--- src/rtl/atm_pkg.sv ---
// Shared encodings for the ATM session controller: operation codes, response
// status codes and the session FSM state.
package atm_pkg;

  typedef enum logic [2:0] {
    OP_DEP  = 3'd0,
    OP_WDR  = 3'd1,
    OP_BAL  = 3'd2,
    OP_XFR  = 3'd3,
    OP_EXIT = 3'd4
  } op_e;

  typedef enum logic [3:0] {
    STS_OK       = 4'd0,
    STS_NO_ACCT  = 4'd1,
    STS_BAD_PIN  = 4'd2,
    STS_LOCKED   = 4'd3,
    STS_INSUFF   = 4'd4,
    STS_OVERFLOW = 4'd5,
    STS_BAD_DST  = 4'd6,
    STS_BAD_OP   = 4'd7,
    STS_BAD_AMT  = 4'd8,
    STS_TIMEOUT  = 4'd9
  } status_e;

  typedef enum logic [1:0] {
    S_IDLE     = 2'd0,
    S_WAIT_PIN = 2'd1,
    S_MENU     = 2'd2,
    S_RESP     = 2'd3
  } state_e;

endpackage

--- src/rtl/atm_acct_table.sv ---
// Account storage: account/PIN/balance entries plus per-entry lock and try count,
// two account-number lookups (card and transfer destination) and a read port.
module atm_acct_table
  import atm_pkg::*;
#(
  parameter int unsigned DATA_W    = 12,
  parameter int unsigned NUM_ACCT  = 4,
  parameter int unsigned MAX_TRIES = 3,
  localparam int unsigned IDX_W    = $clog2(NUM_ACCT),
  localparam int unsigned TRY_W    = $clog2(MAX_TRIES + 1)
) (
  input  logic              clk,
  input  logic              rst_n,
  input  logic              ld_en_i,
  input  logic [IDX_W-1:0]  ld_idx_i,
  input  logic [DATA_W-1:0] ld_acct_i,
  input  logic [DATA_W-1:0] ld_pin_i,
  input  logic [DATA_W-1:0] ld_bal_i,
  input  logic [DATA_W-1:0] a_key_i,
  output logic              a_hit_c_o,
  output logic [IDX_W-1:0]  a_idx_c_o,
  input  logic [DATA_W-1:0] b_key_i,
  output logic              b_hit_c_o,
  output logic [IDX_W-1:0]  b_idx_c_o,
  output logic [DATA_W-1:0] b_bal_c_o,
  input  logic [IDX_W-1:0]  rd_idx_i,
  output logic [DATA_W-1:0] rd_pin_c_o,
  output logic [DATA_W-1:0] rd_bal_c_o,
  output logic [TRY_W-1:0]  rd_tries_c_o,
  output logic              rd_locked_c_o,
  input  logic [IDX_W-1:0]  cur_idx_i,
  input  logic              src_we_i,
  input  logic [DATA_W-1:0] src_bal_i,
  input  logic              dst_we_i,
  input  logic [IDX_W-1:0]  dst_idx_i,
  input  logic [DATA_W-1:0] dst_bal_i,
  input  logic              try_we_i,
  input  logic [TRY_W-1:0]  try_val_i,
  input  logic              lock_set_i
);

  logic [DATA_W-1:0] acct_q   [NUM_ACCT];
  logic [DATA_W-1:0] pin_q    [NUM_ACCT];
  logic [DATA_W-1:0] bal_q    [NUM_ACCT];
  logic [TRY_W-1:0]  tries_q  [NUM_ACCT];
  logic              locked_q [NUM_ACCT];

  // Downward scan so a duplicated account number resolves to the lowest index.
  always_comb begin
    a_hit_c_o = 1'b0;
    a_idx_c_o = '0;
    b_hit_c_o = 1'b0;
    b_idx_c_o = '0;
    for (int i = NUM_ACCT - 1; i >= 0; i--) begin
      if (acct_q[i] == a_key_i) begin
        a_hit_c_o = 1'b1;
        a_idx_c_o = IDX_W'(i);
      end
      if (acct_q[i] == b_key_i) begin
        b_hit_c_o = 1'b1;
        b_idx_c_o = IDX_W'(i);
      end
    end
  end

  assign b_bal_c_o     = bal_q[b_idx_c_o];
  assign rd_pin_c_o    = pin_q[rd_idx_i];
  assign rd_bal_c_o    = bal_q[rd_idx_i];
  assign rd_tries_c_o  = tries_q[rd_idx_i];
  assign rd_locked_c_o = locked_q[rd_idx_i];

  // Table load wins over any session write aimed at the same entry.
  always_ff @(posedge clk or negedge rst_n) begin
    if (!rst_n) begin
      for (int i = 0; i < NUM_ACCT; i++) begin
        acct_q[i]   <= '0;
        pin_q[i]    <= '0;
        bal_q[i]    <= '0;
        tries_q[i]  <= '0;
        locked_q[i] <= 1'b0;
      end
    end else begin
      for (int i = 0; i < NUM_ACCT; i++) begin
        if (ld_en_i && (ld_idx_i == IDX_W'(i))) begin
          acct_q[i]   <= ld_acct_i;
          pin_q[i]    <= ld_pin_i;
          bal_q[i]    <= ld_bal_i;
          tries_q[i]  <= '0;
          locked_q[i] <= 1'b0;
        end else begin
          if (src_we_i && (cur_idx_i == IDX_W'(i))) bal_q[i] <= src_bal_i;
          if (dst_we_i && (dst_idx_i == IDX_W'(i))) bal_q[i] <= dst_bal_i;
          if (try_we_i && (cur_idx_i == IDX_W'(i))) tries_q[i] <= try_val_i;
          if (lock_set_i && (cur_idx_i == IDX_W'(i))) locked_q[i] <= 1'b1;
        end
      end
    end
  end

endmodule

--- src/rtl/atm_session_ctrl.sv ---
// ATM session controller: card/PIN/operation handshake, one registered response
// pulse per accepted request, idle timeout, backed by atm_acct_table.
module atm_session_ctrl
  import atm_pkg::*;
#(
  parameter int unsigned DATA_W      = 12,
  parameter int unsigned NUM_ACCT    = 4,
  parameter int unsigned MAX_TRIES   = 3,
  parameter int unsigned TIMEOUT_CYC = 1024,
  localparam int unsigned IDX_W      = $clog2(NUM_ACCT),
  localparam int unsigned TRY_W      = $clog2(MAX_TRIES + 1),
  localparam int unsigned TMO_W      = $clog2(TIMEOUT_CYC + 1)
) (
  input  logic              clk,
  input  logic              rst_n,
  input  logic              ld_en,
  input  logic [IDX_W-1:0]  ld_idx,
  input  logic [DATA_W-1:0] ld_acct,
  input  logic [DATA_W-1:0] ld_pin,
  input  logic [DATA_W-1:0] ld_bal,
  input  logic              card_valid,
  input  logic [DATA_W-1:0] card_acct,
  input  logic              pin_valid,
  input  logic [DATA_W-1:0] pin,
  input  logic              op_valid,
  input  logic [2:0]        op,
  input  logic [DATA_W-1:0] amount,
  input  logic [DATA_W-1:0] dst_acct,
  output logic              req_ready,
  output logic              resp_valid,
  output logic [3:0]        resp_status,
  output logic [DATA_W-1:0] resp_bal,
  output logic [DATA_W-1:0] resp_dst_bal,
  output logic              session_active,
  output logic              acct_locked
);

  state_e            state_q, state_d, ret_q, ret_d;
  logic [IDX_W-1:0]  cur_idx_q, cur_idx_d;
  logic [TMO_W-1:0]  tmo_q, tmo_d;
  logic              resp_valid_q, resp_valid_d;
  status_e           resp_status_q, resp_status_d;
  logic [DATA_W-1:0] resp_bal_q, resp_bal_d;
  logic [DATA_W-1:0] resp_dst_bal_q, resp_dst_bal_d;
  logic              req_ready_q, req_ready_d;
  logic              session_active_q, session_active_d;
  logic              acct_locked_q, acct_locked_d;

  logic              a_hit_c, b_hit_c, rd_locked_c;
  logic [IDX_W-1:0]  a_idx_c, b_idx_c, rd_idx_c;
  logic [DATA_W-1:0] b_bal_c, rd_pin_c, rd_bal_c;
  logic [TRY_W-1:0]  rd_tries_c, try_next_c, try_val_c;
  logic              src_we_c, dst_we_c, try_we_c, lock_set_c;
  logic [DATA_W-1:0] src_bal_c, dst_bal_c;
  logic [DATA_W:0]   dep_sum_c, dst_sum_c;
  logic              card_acc_c, pin_acc_c, op_acc_c, tmo_hit_c;

  assign rd_idx_c   = (state_q == S_IDLE) ? a_idx_c : cur_idx_q;
  assign try_next_c = rd_tries_c + TRY_W'(1);
  assign dep_sum_c  = {1'b0, rd_bal_c} + {1'b0, amount};
  assign dst_sum_c  = {1'b0, b_bal_c} + {1'b0, amount};
  assign card_acc_c = req_ready_q && card_valid && (state_q == S_IDLE);
  assign pin_acc_c  = req_ready_q && pin_valid && (state_q == S_WAIT_PIN);
  assign op_acc_c   = req_ready_q && op_valid && (state_q == S_MENU);
  assign tmo_hit_c  = (tmo_q == TMO_W'(TIMEOUT_CYC - 1));

  atm_acct_table #(
    .DATA_W    (DATA_W),
    .NUM_ACCT  (NUM_ACCT),
    .MAX_TRIES (MAX_TRIES)
  ) u_table (
    .clk           (clk),
    .rst_n         (rst_n),
    .ld_en_i       (ld_en),
    .ld_idx_i      (ld_idx),
    .ld_acct_i     (ld_acct),
    .ld_pin_i      (ld_pin),
    .ld_bal_i      (ld_bal),
    .a_key_i       (card_acct),
    .a_hit_c_o     (a_hit_c),
    .a_idx_c_o     (a_idx_c),
    .b_key_i       (dst_acct),
    .b_hit_c_o     (b_hit_c),
    .b_idx_c_o     (b_idx_c),
    .b_bal_c_o     (b_bal_c),
    .rd_idx_i      (rd_idx_c),
    .rd_pin_c_o    (rd_pin_c),
    .rd_bal_c_o    (rd_bal_c),
    .rd_tries_c_o  (rd_tries_c),
    .rd_locked_c_o (rd_locked_c),
    .cur_idx_i     (cur_idx_q),
    .src_we_i      (src_we_c),
    .src_bal_i     (src_bal_c),
    .dst_we_i      (dst_we_c),
    .dst_idx_i     (b_idx_c),
    .dst_bal_i     (dst_bal_c),
    .try_we_i      (try_we_c),
    .try_val_i     (try_val_c),
    .lock_set_i    (lock_set_c)
  );

  // Next-state, response and table-write decode; ret_d is where RESP returns to.
  always_comb begin
    state_d        = state_q;
    ret_d          = ret_q;
    cur_idx_d      = cur_idx_q;
    tmo_d          = tmo_q;
    resp_valid_d   = 1'b0;
    resp_status_d  = resp_status_q;
    resp_bal_d     = resp_bal_q;
    resp_dst_bal_d = resp_dst_bal_q;
    acct_locked_d  = acct_locked_q;
    src_we_c       = 1'b0;
    src_bal_c      = rd_bal_c;
    dst_we_c       = 1'b0;
    dst_bal_c      = b_bal_c;
    try_we_c       = 1'b0;
    try_val_c      = rd_tries_c;
    lock_set_c     = 1'b0;

    unique case (state_q)
      S_IDLE: begin
        tmo_d = '0;
        if (card_acc_c) begin
          resp_valid_d = 1'b1;
          state_d      = S_RESP;
          ret_d        = S_IDLE;
          if (!a_hit_c) begin
            resp_status_d = STS_NO_ACCT;
            acct_locked_d = 1'b0;
          end else if (rd_locked_c) begin
            resp_status_d = STS_LOCKED;
            acct_locked_d = 1'b1;
            cur_idx_d     = a_idx_c;
          end else begin
            resp_status_d = STS_OK;
            acct_locked_d = 1'b0;
            cur_idx_d     = a_idx_c;
            ret_d         = S_WAIT_PIN;
          end
        end
      end

      S_WAIT_PIN: begin
        if (pin_acc_c) begin
          tmo_d        = '0;
          resp_valid_d = 1'b1;
          state_d      = S_RESP;
          try_we_c     = 1'b1;
          if (pin == rd_pin_c) begin
            resp_status_d = STS_OK;
            try_val_c     = '0;
            ret_d         = S_MENU;
          end else if (try_next_c >= TRY_W'(MAX_TRIES)) begin
            resp_status_d = STS_LOCKED;
            try_val_c     = try_next_c;
            lock_set_c    = 1'b1;
            acct_locked_d = 1'b1;
            ret_d         = S_IDLE;
          end else begin
            resp_status_d = STS_BAD_PIN;
            try_val_c     = try_next_c;
            ret_d         = S_WAIT_PIN;
          end
        end else if (tmo_hit_c) begin
          tmo_d         = '0;
          resp_valid_d  = 1'b1;
          resp_status_d = STS_TIMEOUT;
          state_d       = S_RESP;
          ret_d         = S_IDLE;
        end else begin
          tmo_d = tmo_q + TMO_W'(1);
        end
      end

      S_MENU: begin
        if (op_acc_c) begin
          tmo_d         = '0;
          resp_valid_d  = 1'b1;
          state_d       = S_RESP;
          ret_d         = S_MENU;
          resp_status_d = STS_OK;
          resp_bal_d    = rd_bal_c;
          unique case (op)
            OP_DEP: begin
              if (amount == '0) resp_status_d = STS_BAD_AMT;
              else if (dep_sum_c[DATA_W]) resp_status_d = STS_OVERFLOW;
              else begin
                src_we_c   = 1'b1;
                src_bal_c  = dep_sum_c[DATA_W-1:0];
                resp_bal_d = dep_sum_c[DATA_W-1:0];
              end
            end
            OP_WDR: begin
              if (amount == '0) resp_status_d = STS_BAD_AMT;
              else if (amount > rd_bal_c) resp_status_d = STS_INSUFF;
              else begin
                src_we_c   = 1'b1;
                src_bal_c  = rd_bal_c - amount;
                resp_bal_d = rd_bal_c - amount;
              end
            end
            OP_BAL: ;
            OP_XFR: begin
              if (amount == '0) resp_status_d = STS_BAD_AMT;
              else if (!b_hit_c || (b_idx_c == cur_idx_q)) resp_status_d = STS_BAD_DST;
              else begin
                resp_dst_bal_d = b_bal_c;
                if (amount > rd_bal_c) resp_status_d = STS_INSUFF;
                else if (dst_sum_c[DATA_W]) resp_status_d = STS_OVERFLOW;
                else begin
                  src_we_c       = 1'b1;
                  src_bal_c      = rd_bal_c - amount;
                  dst_we_c       = 1'b1;
                  dst_bal_c      = dst_sum_c[DATA_W-1:0];
                  resp_bal_d     = rd_bal_c - amount;
                  resp_dst_bal_d = dst_sum_c[DATA_W-1:0];
                end
              end
            end
            OP_EXIT: ret_d = S_IDLE;
            default: resp_status_d = STS_BAD_OP;
          endcase
        end else if (tmo_hit_c) begin
          tmo_d         = '0;
          resp_valid_d  = 1'b1;
          resp_status_d = STS_TIMEOUT;
          state_d       = S_RESP;
          ret_d         = S_IDLE;
        end else begin
          tmo_d = tmo_q + TMO_W'(1);
        end
      end

      S_RESP: state_d = ret_q;

      default: state_d = S_IDLE;
    endcase

    // A reload of the current entry always unlocks it, whatever the session did.
    if (ld_en && (ld_idx == cur_idx_q)) acct_locked_d = 1'b0;

    req_ready_d      = (state_d != S_RESP);
    session_active_d = (state_d == S_WAIT_PIN) || (state_d == S_MENU) ||
                       ((state_d == S_RESP) && (ret_d != S_IDLE));
  end

  always_ff @(posedge clk or negedge rst_n) begin
    if (!rst_n) begin
      state_q          <= S_IDLE;
      ret_q            <= S_IDLE;
      cur_idx_q        <= '0;
      tmo_q            <= '0;
      resp_valid_q     <= 1'b0;
      resp_status_q    <= STS_OK;
      resp_bal_q       <= '0;
      resp_dst_bal_q   <= '0;
      req_ready_q      <= 1'b0;
      session_active_q <= 1'b0;
      acct_locked_q    <= 1'b0;
    end else begin
      state_q          <= state_d;
      ret_q            <= ret_d;
      cur_idx_q        <= cur_idx_d;
      tmo_q            <= tmo_d;
      resp_valid_q     <= resp_valid_d;
      resp_status_q    <= resp_status_d;
      resp_bal_q       <= resp_bal_d;
      resp_dst_bal_q   <= resp_dst_bal_d;
      req_ready_q      <= req_ready_d;
      session_active_q <= session_active_d;
      acct_locked_q    <= acct_locked_d;
    end
  end

  assign req_ready      = req_ready_q;
  assign resp_valid     = resp_valid_q;
  assign resp_status    = resp_status_q;
  assign resp_bal       = resp_bal_q;
  assign resp_dst_bal   = resp_dst_bal_q;
  assign session_active = session_active_q;
  assign acct_locked    = acct_locked_q;

endmodule

--- config.mk ---
export PLATFORM = ihp-sg13g2
export DESIGN_NAME = atm_session_ctrl
export DESIGN_NICKNAME = d
export VERILOG_FILES = /design/src/rtl/atm_pkg.sv /design/src/rtl/atm_acct_table.sv /design/src/rtl/atm_session_ctrl.sv
export SDC_FILE = /design/constraint.sdc
export NUM_CORES = 1
export LEC_CHECK = 0
export BUFFER_PORTS_ARGS = -buffer_cell sg13g2_buf_2
export CAP_MARGIN = 20
export CORE_MARGIN = 20
export CORE_UTILIZATION = 35
export CTS_BUF_LIST = sg13g2_buf_8
export CTS_CLUSTER_DIAMETER = 40
export DETAILED_ROUTE_END_ITERATION = 10
export SLEW_MARGIN = 20
export SYNTH_ARGS = -nofsm -noshare
export SYNTH_HDL_FRONTEND = slang
export SYNTH_SLANG_ARGS = --single-unit
export TNS_END_PERCENT = 20
--- constraint.sdc ---
create_clock -name clk -period 8.5 [get_ports clk]
set_input_delay 1.275 -clock clk [delete_from_list [all_inputs] [get_ports clk]]
set_output_delay 1.275 -clock clk [all_outputs]
set_load 0.03 [all_outputs]
--- ihp-sg13g2_excerpts/config.mk ---
# Some lines of ihp-sg13g2/config.mk
# A value set with ?= is a default, which the design's own settings replace.
export DONT_USE_CELLS += \
sg13g2_lgcp_1 \
sg13g2_sighold \
sg13g2_slgcp_1 \
sg13g2_dfrbp_2
export MIN_ROUTING_LAYER    ?= Metal2
export MAX_ROUTING_LAYER    ?= Metal5
--- ihp-sg13g2_excerpts/tech.lef ---
# Some lines of ihp-sg13g2/lef/sg13g2_tech.lef
LAYER Metal2
  TYPE ROUTING ;
  DIRECTION VERTICAL ;
  PITCH 0.48 ;
  WIDTH 0.20 ;
END Metal2
LAYER Metal3
  TYPE ROUTING ;
  DIRECTION HORIZONTAL ;
  PITCH 0.42 ;
  WIDTH 0.20 ;
END Metal3
LAYER Metal4
  TYPE ROUTING ;
  DIRECTION VERTICAL ;
  PITCH 0.48 ;
  WIDTH 0.20 ;
END Metal4
LAYER Metal5
  TYPE ROUTING ;
  DIRECTION HORIZONTAL ;
  PITCH 0.42 ;
  WIDTH 0.20 ;
END Metal5
# Some lines of ihp-sg13g2/lef/sg13g2_stdcell.lef
SITE CoreSite
  CLASS CORE ;
  SIZE 0.48 BY 3.78 ;
END CoreSite
--- ihp-sg13g2_excerpts/setRC.tcl ---
# Some lines of ihp-sg13g2/setRC.tcl
# kohm/um and pF/um, for estimates until the routed wires are extracted.
set_layer_rc -layer Metal2 -resistance 2.53519E-03 -capacitance 1.69121E-04
set_layer_rc -layer Metal3 -resistance 1.54329E-03 -capacitance 1.82832E-04
set_layer_rc -layer Metal4 -resistance 6.31424E-04 -capacitance 1.66454E-04
set_layer_rc -layer Metal5 -resistance 6.84051E-04 -capacitance 8.57431E-05
set_wire_rc -signal -resistance 2.07259E-03 -capacitance 1.73072E-04
set_wire_rc -clock -resistance 2.48603E-03 -capacitance 1.44812E-04
--- ihp-sg13g2_excerpts/cells.lib ---
/* Excerpt of the cell library that the flow read, with its values unchanged. It holds, for a
   selection of cell families, the type with the most instances after synthesis of the first run. It
   also covers part of the worst setup path after synthesis of the first run. Delay tables are given
   for some arcs of that path, cut to the rows and columns near its slews and loads. Of an arc's
   conditions, only those that set its delay on the path are kept. Further tables are examples, with
   their first few index points only. Everything else is left out. */
/* ihp-sg13g2/lib/sg13g2_stdcell_typ_1p20V_25C.lib */
library (sg13g2_stdcell_typ_1p20V_25C) {
  delay_model : table_lookup;
  capacitive_load_unit (1,pf);
  leakage_power_unit : "1pW";
  time_unit : "1ns";
  voltage_unit : "1V";
  input_threshold_pct_fall : 50;
  input_threshold_pct_rise : 50;
  nom_temperature : 25;
  nom_voltage : 1.2;
  output_threshold_pct_fall : 50;
  output_threshold_pct_rise : 50;
  slew_lower_threshold_pct_fall : 20;
  slew_lower_threshold_pct_rise : 20;
  slew_upper_threshold_pct_fall : 80;
  slew_upper_threshold_pct_rise : 80;
  operating_conditions (sg13g2_stdcell_typ_1p20V_25C) {
    process : 1;
    temperature : 25;
    voltage : 1.2;
  }
  power_lut_template (POWER_7x7ds1) {
    variable_1 : input_transition_time;
    variable_2 : total_output_net_capacitance;
  }
  lu_table_template (TIMING_DELAY_7x7ds1) {
    variable_1 : input_net_transition;
    variable_2 : total_output_net_capacitance;
  }
  power_lut_template (passive_POWER_7x1ds1) {
    variable_1 : input_transition_time;
  }
  cell (sg13g2_a21o_1) {
    area : 12.7008;
    pin (X) {
      direction : "output";
      function : "((A1*A2)+B1)";
      timing () {
        related_pin : "A1";
        timing_sense : positive_unate;
        timing_type : combinational;
        when : "!B1";
        cell_fall (TIMING_DELAY_7x7ds1) {
          index_1 ("0.0186, 0.0966");
          index_2 ("0.001, 0.0234");
          values ( \
            "0.0920313, 0.15567", \
            "0.121914, 0.18623" \
          );
        }
      }
    }
    pin (A1) {
      direction : "input";
      capacitance : 0.00271758;
    }
    pin (A2) {
      direction : "input";
      capacitance : 0.00280734;
    }
    pin (B1) {
      direction : "input";
      capacitance : 0.00263163;
    }
  }
  cell (sg13g2_and2_1) {
    area : 9.072;
    pin (X) {
      direction : "output";
      function : "(A*B)";
      timing () {
        related_pin : "B";
        timing_sense : positive_unate;
        timing_type : combinational;
        cell_fall (TIMING_DELAY_7x7ds1) {
          index_1 ("0.0186, 0.0966, 0.174");
          index_2 ("0.001, 0.0234");
          values ( \
            "0.0614448, 0.117965", \
            "0.0973659, 0.155017", \
            "0.120862, 0.179861" \
          );
        }
      }
    }
    pin (A) {
      direction : "input";
      capacitance : 0.00254256;
    }
    pin (B) {
      direction : "input";
      capacitance : 0.00253612;
    }
  }
  cell (sg13g2_buf_1) {
    area : 7.2576;
    cell_leakage_power : 110.317;
    pin (X) {
      direction : "output";
      function : "A";
    }
    pin (A) {
      direction : "input";
      capacitance : 0.00226339;
    }
  }
  cell (sg13g2_buf_2) {
    area : 9.072;
    pin (X) {
      direction : "output";
      function : "A";
      timing () {
        related_pin : "A";
        timing_sense : positive_unate;
        timing_type : combinational;
        cell_fall (TIMING_DELAY_7x7ds1) {
          index_1 ("0.0186, 0.0966");
          index_2 ("0.001, 0.0468");
          values ( \
            "0.0610477, 0.122568", \
            "0.0973287, 0.160149" \
          );
        }
      }
    }
    pin (A) {
      direction : "input";
      capacitance : 0.00261926;
    }
  }
  cell (sg13g2_dfrbpq_1) {
    area : 48.9888;
    cell_leakage_power : 510.516;
    pin (Q) {
      direction : "output";
      function : "IQ";
    }
    pin (CLK) {
      direction : "input";
      capacitance : 0.00276968;
      internal_power () {
        rise_power (passive_POWER_7x1ds1) {
          index_1 ("0.0186, 0.0966, 0.174");
          values ( \
            "0.0110468, 0.0106605, 0.0106869" \
          );
        }
      }
    }
    pin (D) {
      direction : "input";
      capacitance : 0.00141962;
    }
    pin (RESET_B) {
      direction : "input";
      capacitance : 0.00508666;
    }
    ff (IQ,IQN) {
      clear : "RESET_B'";
      clocked_on : "CLK";
      next_state : "D";
    }
  }
  cell (sg13g2_mux4_1) {
    area : 38.1024;
    pin (X) {
      direction : "output";
      function : "(A0*(!S0*!S1))+(A1*(S0*!S1))+(A2*(!S0*S1))+(A3*(S0*S1))";
      timing () {
        related_pin : "S0";
        timing_sense : negative_unate;
        timing_type : combinational;
        when : "(A2 * !A3 * S1)";
        cell_fall (TIMING_DELAY_7x7ds1) {
          index_1 ("0.0186, 0.0966");
          index_2 ("0.001, 0.0234");
          values ( \
            "0.194835, 0.275779", \
            "0.234428, 0.315231" \
          );
        }
      }
    }
    pin (A0) {
      direction : "input";
      capacitance : 0.0027824;
    }
    pin (A1) {
      direction : "input";
      capacitance : 0.00275974;
    }
    pin (A2) {
      direction : "input";
      capacitance : 0.00278105;
    }
    pin (A3) {
      direction : "input";
      capacitance : 0.00284281;
    }
    pin (S0) {
      direction : "input";
      capacitance : 0.00824878;
    }
    pin (S1) {
      direction : "input";
      capacitance : 0.00501805;
    }
  }
  cell (sg13g2_nand2_1) {
    area : 7.2576;
    cell_leakage_power : 81.2456;
    pin (Y) {
      direction : "output";
      function : "!(A*B)";
    }
    pin (A) {
      direction : "input";
      capacitance : 0.00288593;
    }
    pin (B) {
      direction : "input";
      capacitance : 0.00297812;
    }
  }
  cell (sg13g2_nand3_1) {
    area : 9.072;
    pin (Y) {
      direction : "output";
      function : "!(A*B*C)";
      timing () {
        related_pin : "A";
        timing_sense : negative_unate;
        timing_type : combinational;
        cell_fall (TIMING_DELAY_7x7ds1) {
          index_1 ("0.0186, 0.0966");
          index_2 ("0.001, 0.0234, 0.039");
          values ( \
            "0.0439296, 0.180243, 0.273306", \
            "0.0694206, 0.217081, 0.310674" \
          );
        }
      }
    }
    pin (A) {
      direction : "input";
      capacitance : 0.00287977;
    }
    pin (B) {
      direction : "input";
      capacitance : 0.00300949;
    }
    pin (C) {
      direction : "input";
      capacitance : 0.00297917;
    }
  }
  cell (sg13g2_nor2_1) {
    area : 7.2576;
    cell_leakage_power : 82.9235;
    pin (Y) {
      direction : "output";
      function : "!(A+B)";
    }
    pin (A) {
      direction : "input";
      capacitance : 0.00304068;
    }
    pin (B) {
      direction : "input";
      capacitance : 0.00291906;
    }
  }
  cell (sg13g2_nor4_1) {
    area : 10.8864;
    pin (Y) {
      direction : "output";
      function : "!(A+B+C+D)";
      timing () {
        related_pin : "A";
        timing_sense : negative_unate;
        timing_type : combinational;
        cell_rise (TIMING_DELAY_7x7ds1) {
          index_1 ("0.0186, 0.0966");
          index_2 ("0.001, 0.0234, 0.039");
          values ( \
            "0.11587, 0.382602, 0.56597", \
            "0.141161, 0.408673, 0.592505" \
          );
        }
      }
    }
    pin (A) {
      direction : "input";
      capacitance : 0.00298675;
    }
    pin (B) {
      direction : "input";
      capacitance : 0.003003;
    }
    pin (C) {
      direction : "input";
      capacitance : 0.00297233;
    }
    pin (D) {
      direction : "input";
      capacitance : 0.00283259;
    }
  }
  cell (sg13g2_o21ai_1) {
    area : 9.072;
    cell_leakage_power : 126.64;
    pin (Y) {
      direction : "output";
      function : "!((A1+A2)*B1)";
      internal_power () {
        related_pin : "B1";
        rise_power (POWER_7x7ds1) {
          index_1 ("0.0186, 0.0966");
          index_2 ("0.001, 0.0234");
          values ( \
            "0.00172614, 0.00224959", \
            "0.00156982, 0.00200902" \
          );
        }
      }
    }
    pin (A1) {
      direction : "input";
      capacitance : 0.00337155;
    }
    pin (A2) {
      direction : "input";
      capacitance : 0.0033406;
    }
    pin (B1) {
      direction : "input";
      capacitance : 0.00320963;
    }
  }
}
# ---- Word-level counts from Yosys, hierarchy flattened
# Cells that the tools add are included.
dict set report word_totals {
  regBits 205
  input_bits 95
  wordCells 291
}
dict set report classes {
  n_addsub 5
  n_lt_le_gt_ge 4
  eq_ne 37
  mux 151
  bitwise 4
  reduce_logical 59
}
# cell n
set op_table {}
lappend op_table {{two-way mux 12 bit} 35}
lappend op_table {{== test 12 bit} 9}
lappend op_table {{binary-select mux 12 bit (select 2 bit)} 3}
lappend op_table {{two-way mux 2 bit} 35}
lappend op_table {{two-way mux 1 bit} 52}
lappend op_table {{one-hot mux 12 bit (3 select lines)} 1}
lappend op_table {{two-way mux 11 bit} 3}
lappend op_table {{one-hot mux 11 bit (3 select lines)} 1}
lappend op_table {{logical AND 1 bit} 28}
lappend op_table {{two-way mux 4 bit} 7}
lappend op_table {{adder 12 x 12 -> 13 bit} 2}
lappend op_table {{== test 2 bit (second input constant)} 10}
lappend op_table {{nonzero test 2 bit} 9}
lappend op_table {{nonzero test 3 bit} 6}
lappend op_table {{one-hot mux 4 bit (4 select lines)} 1}
lappend op_table {{two-way mux 3 bit} 5}
lappend op_table {{> comparator 12 bit} 1}
lappend op_table {{logical NOT 12 bit} 1}
lappend op_table {{one-hot mux 4 bit (3 select lines)} 1}
lappend op_table {{subtractor 12 bit} 1}
lappend op_table {{adder 11 x 1 -> 11 bit (second input constant)} 1}
lappend op_table {{== test 11 x 10 -> 1 bit (second input constant)} 1}
lappend op_table {{== test 2 x 1 -> 1 bit (second input constant)} 5}
lappend op_table {{AND reduction 5 bit} 2}
lappend op_table {{other kinds (25)} 40}

# ---- Depth between registers and ports, before layout
# Gate-level depths: netlist of the first run.
dict set report depth {
  depth_word 21
  mapped_depth 28
  ltp_nobuf 17
}

# ---- Cells and area by module
# From an unflattened synthesis of the first run, not the netlist that was laid out.
dict set report unflattened {
  hier_cells 1548
  hier_area_um2 25928.5
}
# module n_inst cells_each area_per_inst_um2 seq_area_each_um2
set by_module_without_submodules {}
lappend by_module_without_submodules {atm_acct_table 1 785 16351.3 7642.3}
lappend by_module_without_submodules {atm_session_ctrl 1 763 9577.2 2400.5}

# ---- Worst setup path after synthesis of the first run
# OpenSTA, ideal clock, no wires.
dict set report synth_timing {
  kind {input to register}
  from {input card_acct[5]}
  to {register u_table.bal_q[25] in the netlist's numbering}
  setup_ps 138
  t_arrival_ps 4211
  slack_ps 4151
  path_stages 27
  path_buffers 10
  cell_sequence {buf_2 xor2_1 nor4_1 and3_1 a21o_1 buf_2 a21o_1 buf_4 mux4_1 buf_2 and2_1 buf_2 nor2_1 buf_2 a21o_1 a21oi_1 a221oi_1 buf_4 nand3_1 buf_2 buf_8 a21o_1 a221oi_1 a22oi_1 buf_2 mux2_1 a221oi_1}
}
dict set report synth_between {
  elab_chain_cells 21
}
# item line
set synth_lines {}
lappend synth_lines {{start: declaration} atm_session_ctrl.sv:22} ;# input logic [DATA_W-1:0] card_acct,
lappend synth_lines {{== test 12 bit} atm_acct_table.sv:55} ;# if (acct_q[i] == a_key_i) begin
lappend synth_lines {{two-way mux 2 bit (3 in a row)} atm_acct_table.sv:55}
lappend synth_lines {{two-way mux 2 bit *} atm_acct_table.sv:55}
lappend synth_lines {{two-way mux 2 bit *} atm_session_ctrl.sv:58} ;# assign rd_idx_c = (state_q == S_IDLE) ? a_idx_c : cur_idx_q;
lappend synth_lines {{inverter 2 -> 3 bit (implied by the code) *} atm_acct_table.sv:68} ;# assign rd_bal_c_o = bal_q[rd_idx_i];
lappend synth_lines {{binary-select mux 12 bit (select 2 bit) *} atm_acct_table.sv:68}
lappend synth_lines {{two-way mux 12 bit (implied by the code) * (2 in a row)} atm_acct_table.sv:68}
lappend synth_lines {{subtractor 12 bit} {atm_session_ctrl.sv:199, atm_session_ctrl.sv:213}}
lappend synth_lines {{(+2 left out)} n/a}
lappend synth_lines {{two-way mux 12 bit} atm_session_ctrl.sv:206} ;# else if (!b_hit_c || (b_idx_c == cur_idx_q)) resp_status_d = STS_BAD_DST;
lappend synth_lines {{two-way mux 12 bit} atm_session_ctrl.sv:205} ;# if (amount == '0) resp_status_d = STS_BAD_AMT;
lappend synth_lines {{one-hot mux 12 bit (3 select lines)} atm_session_ctrl.sv:184} ;# unique case (op)
lappend synth_lines {{two-way mux 12 bit} atm_session_ctrl.sv:177} ;# if (op_acc_c) begin
lappend synth_lines {{two-way mux 12 bit} atm_session_ctrl.sv:121} ;# unique case (state_q)
lappend synth_lines {{two-way mux 12 bit} atm_acct_table.sv:91} ;# if (src_we_i && (cur_idx_i == IDX_W'(i))) bal_q[i] <= src_bal_i;
lappend synth_lines {{two-way mux 12 bit} atm_acct_table.sv:92} ;# if (dst_we_i && (dst_idx_i == IDX_W'(i))) bal_q[i] <= dst_bal_i;
lappend synth_lines {{two-way mux 12 bit} atm_acct_table.sv:84} ;# if (ld_en_i && (ld_idx_i == IDX_W'(i))) begin
lappend synth_lines {{end signal: indexed assignment} atm_acct_table.sv:87} ;# bal_q[i] <= ld_bal_i;
lappend synth_lines {{end signal: indexed assignment} atm_acct_table.sv:91}
lappend synth_lines {{end signal: indexed assignment} atm_acct_table.sv:92}
lappend synth_lines {{end: declaration} atm_acct_table.sv:44} ;# logic [DATA_W-1:0] bal_q [NUM_ACCT];
# Mark *: on every way between the ends. The rest lies on a longest branch, timed or not. The select of a mux whose other input is x is not followed.
# A chain may end at the register's enable or synchronous reset.

# ---- Final worst setup path of the first run
dict set report layout_timing {
  from {input dst_acct[8]}
  to {register u_table.bal_q[45] in the netlist's numbering}
}
dict set report layout_between {
  elab_chain_cells 20
}
# item line
set layout_lines {}
lappend layout_lines {{start: declaration} atm_session_ctrl.sv:28} ;# input logic [DATA_W-1:0] dst_acct,
lappend layout_lines {{== test 12 bit} atm_acct_table.sv:59} ;# if (acct_q[i] == b_key_i) begin
lappend layout_lines {{two-way mux 2 bit (4 in a row)} atm_acct_table.sv:59}
lappend layout_lines {{inverter 2 -> 3 bit (implied by the code)} atm_acct_table.sv:66} ;# assign b_bal_c_o = bal_q[b_idx_c_o];
lappend layout_lines {{binary-select mux 12 bit (select 2 bit)} atm_acct_table.sv:66}
lappend layout_lines {{two-way mux 12 bit (implied by the code) (2 in a row)} atm_acct_table.sv:66}
lappend layout_lines {{adder 12 x 12 -> 13 bit} atm_session_ctrl.sv:61} ;# assign dst_sum_c = {1'b0, b_bal_c} + {1'b0, amount};
lappend layout_lines {{two-way mux 12 bit or two-way mux 1 bit (tied branches)} atm_session_ctrl.sv:210} ;# else if (dst_sum_c[DATA_W]) resp_status_d = STS_OVERFLOW;
lappend layout_lines {{two-way mux 12 bit or two-way mux 1 bit (tied branches)} atm_session_ctrl.sv:209} ;# if (amount > rd_bal_c) resp_status_d = STS_INSUFF;
lappend layout_lines {{two-way mux 12 bit or two-way mux 1 bit (tied branches)} atm_session_ctrl.sv:206}
lappend layout_lines {{two-way mux 12 bit or two-way mux 1 bit (tied branches)} atm_session_ctrl.sv:205}
lappend layout_lines {{one-hot mux 12 bit (3 select lines) or two-way mux 1 bit (tied branches)} atm_session_ctrl.sv:184}
lappend layout_lines {{two-way mux 12 bit or two-way mux 1 bit (tied branches)} atm_session_ctrl.sv:177}
lappend layout_lines {{two-way mux 12 bit or two-way mux 1 bit (tied branches)} atm_session_ctrl.sv:121}
lappend layout_lines {{two-way mux 12 bit or logical AND 1 bit (tied branches)} {atm_acct_table.sv:91, atm_acct_table.sv:92}}
lappend layout_lines {{two-way mux 12 bit} atm_acct_table.sv:92}
lappend layout_lines {{two-way mux 12 bit} atm_acct_table.sv:84}
# Several ways; a longest one is shown, not always the timed one. The select of a mux whose other input is x is not followed.

# ---- Cells and area after synthesis of the first run, for the excerpt's cell types
# lib_cell n total_area_um2
set synth_cells_by_type {}
lappend synth_cells_by_type {dfrbpq_1 205 10042.7}
lappend synth_cells_by_type {buf_1 147 1066.9}
lappend synth_cells_by_type {o21ai_1 146 1324.5}
lappend synth_cells_by_type {nand2_1 143 1037.8}
lappend synth_cells_by_type {nor2_1 122 885.4}
lappend synth_cells_by_type {and2_1 60 544.3}
lappend synth_cells_by_type {nand3_1 51 462.7}
lappend synth_cells_by_type {buf_2 46 417.3}
lappend synth_cells_by_type {a21o_1 44 558.8}
lappend synth_cells_by_type {mux4_1 22 838.3}
lappend synth_cells_by_type {nor4_1 21 228.6}
lappend synth_cells_by_type {{other types (24)} 814 10195.0}
lappend synth_cells_by_type {{all cells} 1821 27602.3}

# ---- Worst setup path after synthesis of the first run, arc by arc
# OpenSTA, ideal clock, no wires.
dict set report synth_launch {
  kind {input to register}
  port_arrival_ns 1.2750
}
# lib_cell pins edge_in_out input_slew_ns load_pF cell_delay_ns out_arrival_ns
set synth_arcs {}
lappend synth_arcs {buf_2 A->X fall->fall 0.0000 0.0225 0.0812 1.3562}
lappend synth_arcs {xor2_1 A->X fall->fall 0.0464 0.0030 0.1036 1.4597}
lappend synth_arcs {nor4_1 A->Y fall->rise 0.0473 0.0057 0.1809 1.6407}
lappend synth_arcs {and3_1 C->X rise->rise 0.1584 0.0062 0.1664 1.8071}
lappend synth_arcs {a21o_1 A1->X rise->rise 0.0474 0.0027 0.0993 1.9064}
lappend synth_arcs {buf_2 A->X rise->rise 0.0293 0.0088 0.0732 1.9795}
lappend synth_arcs {a21o_1 A1->X rise->rise 0.0305 0.0039 0.0953 2.0748}
lappend synth_arcs {buf_4 A->X rise->rise 0.0325 0.0617 0.1280 2.2028}
lappend synth_arcs {mux4_1 S0->X rise->fall 0.0770 0.0026 0.2302 2.4330}
lappend synth_arcs {buf_2 A->X fall->fall 0.0373 0.0257 0.1031 2.5361}
lappend synth_arcs {and2_1 B->X fall->fall 0.0519 0.0026 0.0808 2.6168}
lappend synth_arcs {buf_2 A->X fall->fall 0.0211 0.0162 0.0826 2.6995}
lappend synth_arcs {{(+3 left out)} n/a n/a n/a n/a n/a n/a}
lappend synth_arcs {a21oi_1 A2->Y rise->fall 0.0430 0.0087 0.0862 3.0594}
lappend synth_arcs {a221oi_1 B2->Y fall->rise 0.0728 0.0039 0.1531 3.2125}
lappend synth_arcs {buf_4 A->X rise->rise 0.1199 0.0204 0.1376 3.3502}
lappend synth_arcs {nand3_1 A->Y rise->fall 0.0416 0.0026 0.0613 3.4115}
lappend synth_arcs {buf_2 A->X fall->fall 0.0504 0.0114 0.0899 3.5014}
lappend synth_arcs {buf_8 A->X fall->fall 0.0317 0.0318 0.0802 3.5815}
lappend synth_arcs {a21o_1 A1->X fall->fall 0.0278 0.0028 0.1006 3.6821}
lappend synth_arcs {a221oi_1 C1->Y fall->rise 0.0271 0.0083 0.1185 3.8006}
lappend synth_arcs {a22oi_1 B2->Y rise->fall 0.1726 0.0026 0.0832 3.8838}
lappend synth_arcs {buf_2 A->X fall->fall 0.0728 0.0116 0.1006 3.9844}
lappend synth_arcs {mux2_1 A1->X fall->fall 0.0326 0.0030 0.1092 4.0937}
lappend synth_arcs {a221oi_1 B2->Y fall->rise 0.0363 0.0014 0.1176 4.2113}
dict set report synth_capture {
  t_arrival_ns 4.2113
  t_required_ns 8.3620
  slack_ns 4.1507
}

==> results of run 1 <==
==> area by class of cell <==
cell class,instances,area [µm²]
flip-flops and latches,205,10040
inverters,71,386.5
clock buffers,75,1769
multi-input cells,1320,15100
clock inverters,26,219.5
fillers,4841,47740
repair buffers,257,2094
==> synth_stat cells, drive strengths merged, types with 37 or more instances <==
master and n:
a21o 44, a21oi 107, nand2 145, xnor2 120
xor2 43, nand2b 37, inv 71, a22oi 52
nand3 51, nor2 126, and2 60, nor3 41
mux2 118, o21ai 146, dfrbpq 205, buf 225
a221oi 54, nand4 43
==> flip-flops by register name (all words and copies together) (netlist names), 2 cells and up <==
name	flops
ret_q	2
tmo_q	11
u_table.bal_q	48
resp_status	4
cur_idx_q	2
resp_dst_bal	12
u_table.acct_q	48
resp_bal	12
state_q	2
u_table.tries_q	8
u_table.locked_q	4
u_table.pin_q	48
==> cell usage in the layout, fill, tap and decap left out, types with 52 or more instances in the layout <==
| master | netlist | final |
|---|---|---|
| xnor2_1 | 120 | 120 |
| and2_1 | 60 | 60 |
| inv_1 | 71 | 80 |
| buf_2 | 46 | 126 |
| buf_8 | 14 | 75 |
| a22oi_1 | 52 | 52 |
| a221oi_1 | 54 | 54 |
| nor2_1 | 122 | 122 |
| o21ai_1 | 146 | 146 |
| mux2_1 | 118 | 118 |
| dfrbpq_1 | 205 | 205 |
| a21oi_1 | 105 | 105 |
| buf_1 | 147 | 131 |
| nand2_1 | 143 | 143 |
==> cell families (layout without fill, tap and decap cells) <==
logic type                after synthesis  after routing  share of synthesized area
DFF                                   205            205                     0.3638
buffers and inverters                 296            429                    0.08920
muxes                                 140            140                     0.1079
AOI/OAI and AO/OA                     403            403                     0.1526
xor gates and xnor gates              163            163                    0.08572
and+or+nand+nor                       614            614                     0.2007
==> critical path, stage by stage <==
cell and delay (ps):
buf_2 90, xnor2_1 120, nand4_1 270, nor3_1 690
nor3_2 280, or2_1 280, a221oi_1 490, a21o_1 240
nand2b_1 100, a21oi_2 40, nor4_2 260, nor3_2 130
nor4_2 430, buf_1 280, buf_1 190, buf_1 190
nand3_1 130, xor2_1 260, o21ai_1 120, nor4_2 130
a221oi_1 90
==> metal layers <==
metal | vias up | part of all wire | global-route usage
Metal5 | - | 0.0018 | 0
Metal4 | 14 | 0.085 | 0.009189
Metal3 | 719 | 0.46 | 0.1473
Metal2 | 6570 | 0.45 | 0.2041
Metal1 | 6723 | - | -
==> power by group through the flow <==
stage	clock network, mW	logic, mW	registers [mW]
2_1_floorplan	0	0.976	1.67
3_3_place_gp	0	1.25	1.68
3_5_place_dp	0	1.27	1.68
4_1_cts	1.02	1.28	1.67
5_1_grt	1.07	1.40	1.69
6_report	1.02	1.30	1.67
==> through the flow <==
step	util	setup WS [ps]	power, mW
3_3_place_gp	0.3571	2396	2.926
5_1_grt	0.3828	2293	4.164
4_1_cts	0.3828	2725	3.970
6_report	0.3828	2566	3.989
2_1_floorplan	-	4151	2.642
3_5_place_dp	0.3571	2388	2.949
==> worst min-delay path by stage <==
stage | endpoint | slack [ps] | cells after the start
after detailed placement | tmo_q[10]$_DFFE_PN0P_ | 270 | 1
after global routing | resp_dst_bal[10]$_DFFE_PN0P_ | 290 | 2
after floorplan | tmo_q[10]$_DFFE_PN0P_ | 260 | 1
after global placement | tmo_q[10]$_DFFE_PN0P_ | 260 | 1
final | resp_bal[8]$_DFFE_PN0P_ | 280 | 2
after CTS | tmo_q[10]$_DFFE_PN0P_ | 280 | 1
==> results.tsv, run 1 <==
metric	value	unit
status	finished clean	
final hold violation count	0	
Final Cell Area	29610	µm²
Max-Slew Margin vs Limit	0.6879	
total negative slack	0	ps
clock power share	0.256	
Root Driver	buf_8	
Combinational Power Share	0.325	
Sw Share	0.3114	
RSZ-0062 raised after global routing	false	
Final Wtd Congestion	0.5351	
WL Metal2	32060	µm
worst reg-to-reg setup slack	3370	ps
PD cells	134.7	nW/µm²
Worst-path clk slew	30	ps
Post-synth top flop	dfrbpq_1	
max-slew violations	0	
All-Layer GR Usage	0.08856	
Antenna Nets Post-Route	0	
Synth-to-Final Area Change	7.270	%
element type at the critical path end	flop	
Cells after DPL	1853	
Leak	3147	nW
post_cts resized	0	
Setup crit start	dst_acct[8]	
kind of critical path	in2reg	
post-synth top area cell	dfrbpq_1	
CTS Buffer Depth	3	
Sw Pwr	1.242	mW
Tap Cells	0	
CTS tree	built	
Worst EP required	8670	ps
Clock Sinks	205	
f_max	0.1685	GHz
Max Cap Violations	0	
DR pass1 iterations	5	
fin cells	1954	
Starting Density	0.3569	
# IOs	127	
Yosys cell types	35	
R2R Path End	u_table.bal_q[45]$_DFFE_PN0P_	
Reg power frac	0.419	
Final HPWL DP	58010	µm
min-delay src	resp_bal[8]$_DFFE_PN0P_	
worst slew pin tran	782.5	ps
Cell Area, Placed	27620	µm²
IO buf count	126	
# diodes	0	
post-synthesis register bit count	205	
total grt overflow	0	
Final #Nets	2008	
Ys Warns	1	
post-DR vias/cell	7.178	
reg2reg start	u_table.acct_q[20]$_DFFE_PN0P_	
hold buffers post-CTS	0	
crit path max fanout	8	
Post-route DRC	0	
postcts setup bufs	0	
Int Pwr	2.743	mW
capturing element of the worst setup path	u_table.bal_q[45]$_DFFE_PN0P_	
Die Wd	320.8	µm
Synth area leaders	dfrbpq_1, mux2_1, xnor2_1, o21ai_1, buf_1	
Final Setup Violations	0	
sequential-to-total area share from yosys stat	0.3638	
Hold Crit Class	reg2reg	
DR iter-0 viols	1092	
minimum clock period	5934	ps
VDD IR max	1824	µV
die area	102900	µm²
WL/cell	36.39	µm
Yosys top cell area share	0.3638	
hold slack	278.8	ps
syn avg cell area	15.16	µm²
R2R cell count	20	
largest net degree at the start of global routing	9	
total CTS buffers	58	
final clock skew	19.66	ps
first-pass GRT wire length	104500	µm
Synth Instances	1821	
row cnt	73	
Final period util	0.6981	
initial antenna violation count	0	
Post-Syn Area	27600	µm²
vias post-DR	14030	
final wirelength	71110	µm
Core Box Area	77350	µm²
Die H	320.8	µm
proportion of layout cells with a drive suffix above 1	0.1218	
WL Metal4	6043	µm
Metal3 WL	32880	µm
vias in the first global route	13880	
max-fanout violation count	0	
startpoint types	input port	
worst skew pair latency	320	ps
H-Tree Depth	3	
CP arrival	6110	ps
Net Count, Synth	1916	
Note: power is estimated with default switching activity, not from simulation.
==> inputs of run 2 (changes only) <==
clock period = 5.4 ns   (was 8.5 ns; I/O delays follow)
==> run 2 against run 1 <==
Compared with the run above: first-iteration DRC count fell by 8.6%; worst setup slack got worse by 2100 ps; total power rose by 54%; die area did not move; design area fell by 0.29%; critical path type unchanged; critical endpoint is now u_table.bal_q[21]$_DFFE_PN0P_; largest power group unchanged; highest routed layer unchanged.
==> results.tsv, run 2 (synthesis results as in run 1) <==
metric	value	unit	change
status	finished clean		unchanged
Die Wd	320.8	µm	unchanged
vias post-DR	14110		was 14030
worst skew pair latency	310	ps	was 320 ps
die area	102900	µm²	unchanged
total negative slack	0	ps	unchanged
proportion of layout cells with a drive suffix above 1	0.1197		was 0.1218
WL Metal4	4807	µm	was 6043 µm
delay-heaviest family, CP	simple AND/OR/NAND/NOR gates		unchanged
# diodes	0		unchanged
Max Cap Violations	0		unchanged
IO buf count	126		unchanged
Starting Density	0.3569		unchanged
Leak	3127	nW	was 3147 nW
Max-Slew Margin vs Limit	0.7231		was 0.6879
fin util	0.3817		was 0.3828
minimum clock period	4973	ps	
CP arrival	5130	ps	was 6110 ps
DR iter-0 viols	998		was 1092
WL/cell	35.93	µm	was 36.39 µm
final hold violation count	0		unchanged
max-slew violations	0		unchanged
row cnt	73		unchanged
vias in the first global route	13950		was 13880
Combinational Power Share	0.334		was 0.325
clock power share	0.237		was 0.256
Root Driver	buf_8		unchanged
largest net degree at the start of global routing	9		unchanged
final wirelength	70520	µm	was 71110 µm
Die H	320.8	µm	unchanged
Final period util	0.9209		
crit path max fanout	8		unchanged
Sw Share	0.3175		was 0.3114
initial antenna violation count	0		unchanged
Tap Cells	0		unchanged
commonest non-fill, non-tap cell in the layout	dfrbpq_1		unchanged
Synth-to-Final Area Change	6.954	%	was 7.270%
final clock skew	15.57	ps	was 19.66 ps
Sw Pwr	1.949	mW	was 1.242 mW
f_max	0.2011	GHz	
Post-route DRC	0		unchanged
Antenna Nets Post-Route	0		unchanged
hold buffers post-CTS	0		unchanged
PD cells	207.9	nW/µm²	was 134.7 nW/µm²
Multi-input gate area	15100	µm²	unchanged
post-DR vias/cell	7.187		was 7.178
total grt overflow	0		unchanged
CTS Buffer Depth	3		unchanged
All-Layer GR Usage	0.08825		was 0.08856
element type at the critical path end	flop		unchanged
max-fanout violation count	0		unchanged
Int Pwr	4.187	mW	was 2.743 mW
Reg power frac	0.429		was 0.419
Metal3 WL	32770	µm	was 32880 µm
most frequent cells in the layout	dfrbpq_1, o21ai_1, buf_1		was dfrbpq_1, o21ai_1, nand2_1
postcts setup bufs	0		unchanged
CTS tree	built		unchanged
Hold Crit Class	reg2reg		unchanged
Worst EP required	5550	ps	was 8670 ps
Worst-path clk slew	30	ps	about the same
DR pass1 iterations	5		unchanged
Final Wtd Congestion	0.5308		was 0.5351
WL Metal2	32700	µm	was 32060 µm
Core Box Area	77350	µm²	unchanged
startpoint types	input port		unchanged
Tot Pwr	6.139	mW	was 3.989 mW
Max stage delay on crit path	470	ps	was 690 ps
Final Cell Area	29520	µm²	was 29610 µm²
RSZ-0062 raised after global routing	false		unchanged
total CTS buffers	56		was 58
fill count	4952		was 4841
Clock Sinks	205		unchanged
VDD IR max	3374	µV	was 1824 µV
critical-path cell list	buf_2 > xor2_1 > nor4_1 > nand3_1 > a221oi_1 > buf_1 > mux2_1 > a21oi_1 > a221oi_1 > nor4_1 > or3_1 > a21oi_1 > a221oi_1 > and3_1 > buf_1 > nand4_1 > and3_1 > nor3_2 > a221oi_1		was buf_2 > xnor2_1 > nand4_1 > nor3_1 > nor3_2 > or2_1 > a221oi_1 > a21o_1 > nand2b_1 > a21oi_2 > nor4_2 > nor3_2 > nor4_2 > buf_1 > buf_1 > buf_1 > nand3_1 > xor2_1 > o21ai_1 > nor4_2 > a221oi_1
H-Tree Depth	3		unchanged
kind of critical path	in2reg		unchanged
register area	10040	µm²	unchanged
Cell Area, Placed	27750	µm²	was 27620 µm²
Final Setup Violations	0		unchanged
Final #Nets	2022		was 2008
CP Buf/Inv Count	3		was 4
# IOs	127		unchanged
first-pass GRT wire length	103900	µm	was 104500 µm
most used cell, CP	a221oi_1		
biggest regs	u_table.acct_q x48, u_table.bal_q x48, u_table.pin_q x48		unchanged
Final HPWL DP	57760	µm	was 58010 µm
CP max stage cell	a221oi_1		was nor3_1
post_cts resized	0		unchanged
worst slew pin tran	694.4	ps	was 782.5 ps
## run 2: cell types whose count changed in the layout (fill, tap and decap cells not counted), sizes merged
| cell | delta |
|---|---|
| buf | +5 |
| inv | +4 |
## run 2: cell type report
type | count | share of cell area
clock buffers | 64 | 0.05113
clock inverters | 30 | 0.008972
inverters | 71 | 0.01309
multi-input cells | 1320 | 0.5114
flip-flops and latches | 205 | 0.3402
repair buffers | 273 | 0.07522
## run 2: worst paths after layout
check / slack (ps) / start / cells after the start / end
max in group asynchronous: 3370 / rst_n / 7 / u_table.acct_q[28]$_DFFE_PN0P_
worst max register to register: 810 / u_table.acct_q[13]$_DFFE_PN0P_ / 18 / u_table.bal_q[21]$_DFFE_PN0P_
worst max-delay path: 430 / card_acct[1] / 19 / u_table.bal_q[21]$_DFFE_PN0P_
worst min register to register: 280 / resp_dst_bal[5]$_DFFE_PN0P_ / 2 / resp_dst_bal[5]$_DFFE_PN0P_
min in group asynchronous: 980 / rst_n / 2 / resp_dst_bal[9]$_DFFE_PN0P_
worst min-delay path: 280 / resp_dst_bal[5]$_DFFE_PN0P_ / 2 / resp_dst_bal[5]$_DFFE_PN0P_
## run 2: metal layers
metal,share of wire,GRT usage
Metal3,0.46,0.1481
Metal4,0.068,0.005073
Metal5,0.0035,0.0003328
Metal2,0.46,0.2055
## run 2: stage by stage
stage,worst slack (ps),cells,hold WS (ps)
floorplan,1516,1821,255.4
global placement,330.7,1869,264.8
detailed placement,241.5,1869,275.4
CTS,571.4,1963,284.3
global route,95.41,1963,296.2
finish,427.2,1963,281.3
## run 2: power by group through the flow
stage	Combinational, mW	Clock [mW]	Sequential, mW
finish	2.05	1.45	2.63
global route	2.23	1.53	2.66
CTS	2.02	1.46	2.63
detailed placement	2.01	0	2.65
global placement	1.99	0	2.64
floorplan	1.54	0	2.62
## run 2: tightest hold or removal path, delay by kind of cell, from the launching register on
family | cells | cell delay (ps)
flops | 1 | 170
simple gates | 1 | 40
compound gates | 1 | 40
==> inputs of run 3 (changes only) <==
PLACE_DENSITY = 0.62   (was not set)
==> run 3 against run 2 <==
Compared with the run above: global-route usage increased by 0.19 points; clock power about the same; clock-buffer cell count unchanged; utilization decreased by 0.087 points; maximum frequency decreased by 0.24%; worst setup slack got worse by 12 ps; critical path type unchanged; largest power group unchanged.
==> results.tsv, run 3 (synthesis results as in run 1) <==
metric	value	unit	change
status	finished clean		unchanged
crit path max fanout	8		unchanged
Max stage delay on crit path	340	ps	was 470 ps
R2R cell count	21		was 18
reg2reg start	u_table.acct_q[23]$_DFFE_PN0P_		was u_table.acct_q[13]$_DFFE_PN0P_
Final period util	0.9231		was 0.9209
f_max	0.2006	GHz	was 0.2011 GHz
total grt overflow	0		unchanged
Synth-to-Final Area Change	6.711	%	was 6.954%
# diodes	0		unchanged
Clock Sinks	205		unchanged
CP Buf/Inv Count	5		was 3
VDD IR max	6765	µV	was 3374 µV
final wirelength	72110	µm	was 70520 µm
minimum clock period	4985	ps	was 4973 ps
fin cells	1957		was 1963
Starting Density	0.3569		unchanged
Root Driver	buf_8		unchanged
Antenna Nets Post-Route	0		unchanged
post_cts resized	0		unchanged
Worst Hold Depth	1		was 2
startpoint types	input port		unchanged
commonest non-fill, non-tap cell in the layout	dfrbpq_1		unchanged
hold buffers post-CTS	0		unchanged
CTS Buffer Depth	3		unchanged
CP max stage cell	a221oi_1		unchanged
worst hold endpoint	tmo_q[10]$_DFFE_PN0P_		was resp_dst_bal[5]$_DFFE_PN0P_
Max-Slew Margin vs Limit	0.7979		was 0.7231
DR iter-0 viols	1117		was 998
Tot Pwr	6.124	mW	was 6.139 mW
register area	10040	µm²	unchanged
PD cells	207.9	nW/µm²	about the same
Multi-input gate area	15100	µm²	unchanged
Tap Cells	0		unchanged
total negative slack	0	ps	unchanged
CP arrival	5150	ps	was 5130 ps
final clock skew	21.18	ps	was 15.57 ps
All-Layer GR Usage	0.09015		was 0.08825
final hold violation count	0		unchanged
fill count	4934		was 4952
vias in the first global route	14060		was 13950
Core Box Area	77350	µm²	unchanged
Final #Nets	2020		was 2022
most frequent cells in the layout	dfrbpq_1, o21ai_1, nand2_1		was dfrbpq_1, o21ai_1, buf_1
Worst-path clk slew	30	ps	about the same
Worst EP required	5560	ps	was 5550 ps
worst slew pin tran	506.8	ps	was 694.4 ps
postcts setup bufs	0		unchanged
proportion of layout cells with a drive suffix above 1	0.1180		was 0.1197
Post-route DRC	0		unchanged
vias post-DR	14260		was 14110
biggest regs	u_table.acct_q x48, u_table.bal_q x48, u_table.pin_q x48		unchanged
Leak	3136	nW	was 3127 nW
post-DR vias/cell	7.289		was 7.187
critical-path cell list	buf_2 > xor2_1 > nor4_1 > nand3_1 > a221oi_1 > buf_1 > buf_1 > nand3b_1 > nand4_1 > a221oi_1 > nor4_1 > or3_1 > a21oi_1 > a221oi_1 > buf_1 > and3_1 > buf_1 > and3_1 > nor2_1 > nand3_1 > o21ai_1 > a221oi_1		was buf_2 > xor2_1 > nor4_1 > nand3_1 > a221oi_1 > buf_1 > mux2_1 > a21oi_1 > a221oi_1 > nor4_1 > or3_1 > a21oi_1 > a221oi_1 > and3_1 > buf_1 > nand4_1 > and3_1 > nor3_2 > a221oi_1
Cells after DPL	1868		was 1869
row cnt	73		unchanged
die area	102900	µm²	unchanged
Final Setup Violations	0		unchanged
Final HPWL DP	58750	µm	was 57760 µm
H-Tree Depth	3		unchanged
Hold Crit Class	reg2reg		unchanged
Cell Area, Placed	27760	µm²	was 27750 µm²
element type at the critical path end	flop		unchanged
CTS tree	built		unchanged
max-slew violations	0		unchanged
R2R Path End	u_table.bal_q[21]$_DFFE_PN0P_		unchanged
DR pass1 iterations	5		unchanged
delay-heaviest family, CP	simple AND/OR/NAND/NOR gates		unchanged
# IOs	127		unchanged
IO buf count	126		unchanged
min-delay src	tmo_q[10]$_DFFE_PN0P_		was resp_dst_bal[5]$_DFFE_PN0P_
Final Cell Area	29460	µm²	was 29520 µm²
first-pass GRT wire length	106100	µm	was 103900 µm
Final Wtd Congestion	0.5579		was 0.5308
WL/cell	36.85	µm	was 35.93 µm
kind of critical path	in2reg		unchanged
Max Cap Violations	0		unchanged
max-fanout violation count	0		unchanged
Die H	320.8	µm	unchanged
largest net degree at the start of global routing	9		unchanged
RSZ-0062 raised after global routing	false		unchanged
worst reg-to-reg setup slack	800	ps	was 810 ps
Die Wd	320.8	µm	unchanged
worst skew pair latency	310	ps	about the same
total CTS buffers	55		was 56
initial antenna violation count	0		unchanged
==> run 3: worst max path at each step <==
stage,from,slack [ps],cells past startpoint,endpoint
finish,card_acct[11],420,22,u_table.bal_q[21]$_DFFE_PN0P_
global route,card_acct[6],200,22,u_table.bal_q[21]$_DFFE_PN0P_
CTS,card_acct[11],640,22,u_table.bal_q[21]$_DFFE_PN0P_
detailed placement,card_acct[6],310,22,u_table.bal_q[21]$_DFFE_PN0P_
global placement,card_acct[4],460,22,u_table.bal_q[21]$_DFFE_PN0P_
floorplan,card_acct[5],1520,27,u_table.bal_q[25]$_DFFE_PN0P_
==> run 3: area by class of cell <==
type / instances / area share
sequential: 205 / 0.3409
timing repair buffer: 272 / 0.07570
multi-input combinational: 1320 / 0.5126
inverter: 71 / 0.01312
clock inverter: 25 / 0.006406
clock buffer: 64 / 0.05125
==> run 3: worst register-to-register path, delay by kind of cell, from the launching register on <==
kind	cells	stage delay [ps]
DFF	1	210
AOI/OAI and AO/OA	6	1080
and+or+nand+nor	10	2220
buffers and inverters	4	840
xor gates and xnor gates	1	120
==> run 3: stage by stage <==
step	hold slack, ps	worst slack, ps	utilization
finish	275.5	415.4	0.3808
global route	281.0	200.5	0.3808
CTS	276.6	635.7	0.3808
detailed placement	268.0	305.2	0.3589
global placement	266.1	459.4	0.3589
floorplan	255.4	1516	-
==> run 3: where the power goes <==
| part | switching [mW] | total [mW] | internal (mW) |
|---|---|---|---|
| logic | 1.24 | 2.08 | 0.837 |
| clock network | 0.523 | 1.42 | 0.892 |
| registers | 0.179 | 2.63 | 2.45 |
| total | 1.94 | 6.12 | 4.18 |
==> run 3: metal layers <==
layer | vias to the layer above | share of wire | wire, µm | GRT usage
Metal5 | - | 0.0054 | 388 | 0.0006323
Metal1 | 6745 | - | - | -
Metal2 | 6770 | 0.46 | 33160 | 0.2101
Metal3 | 714 | 0.47 | 33570 | 0.1517
Metal4 | 35 | 0.069 | 4994 | 0.004158
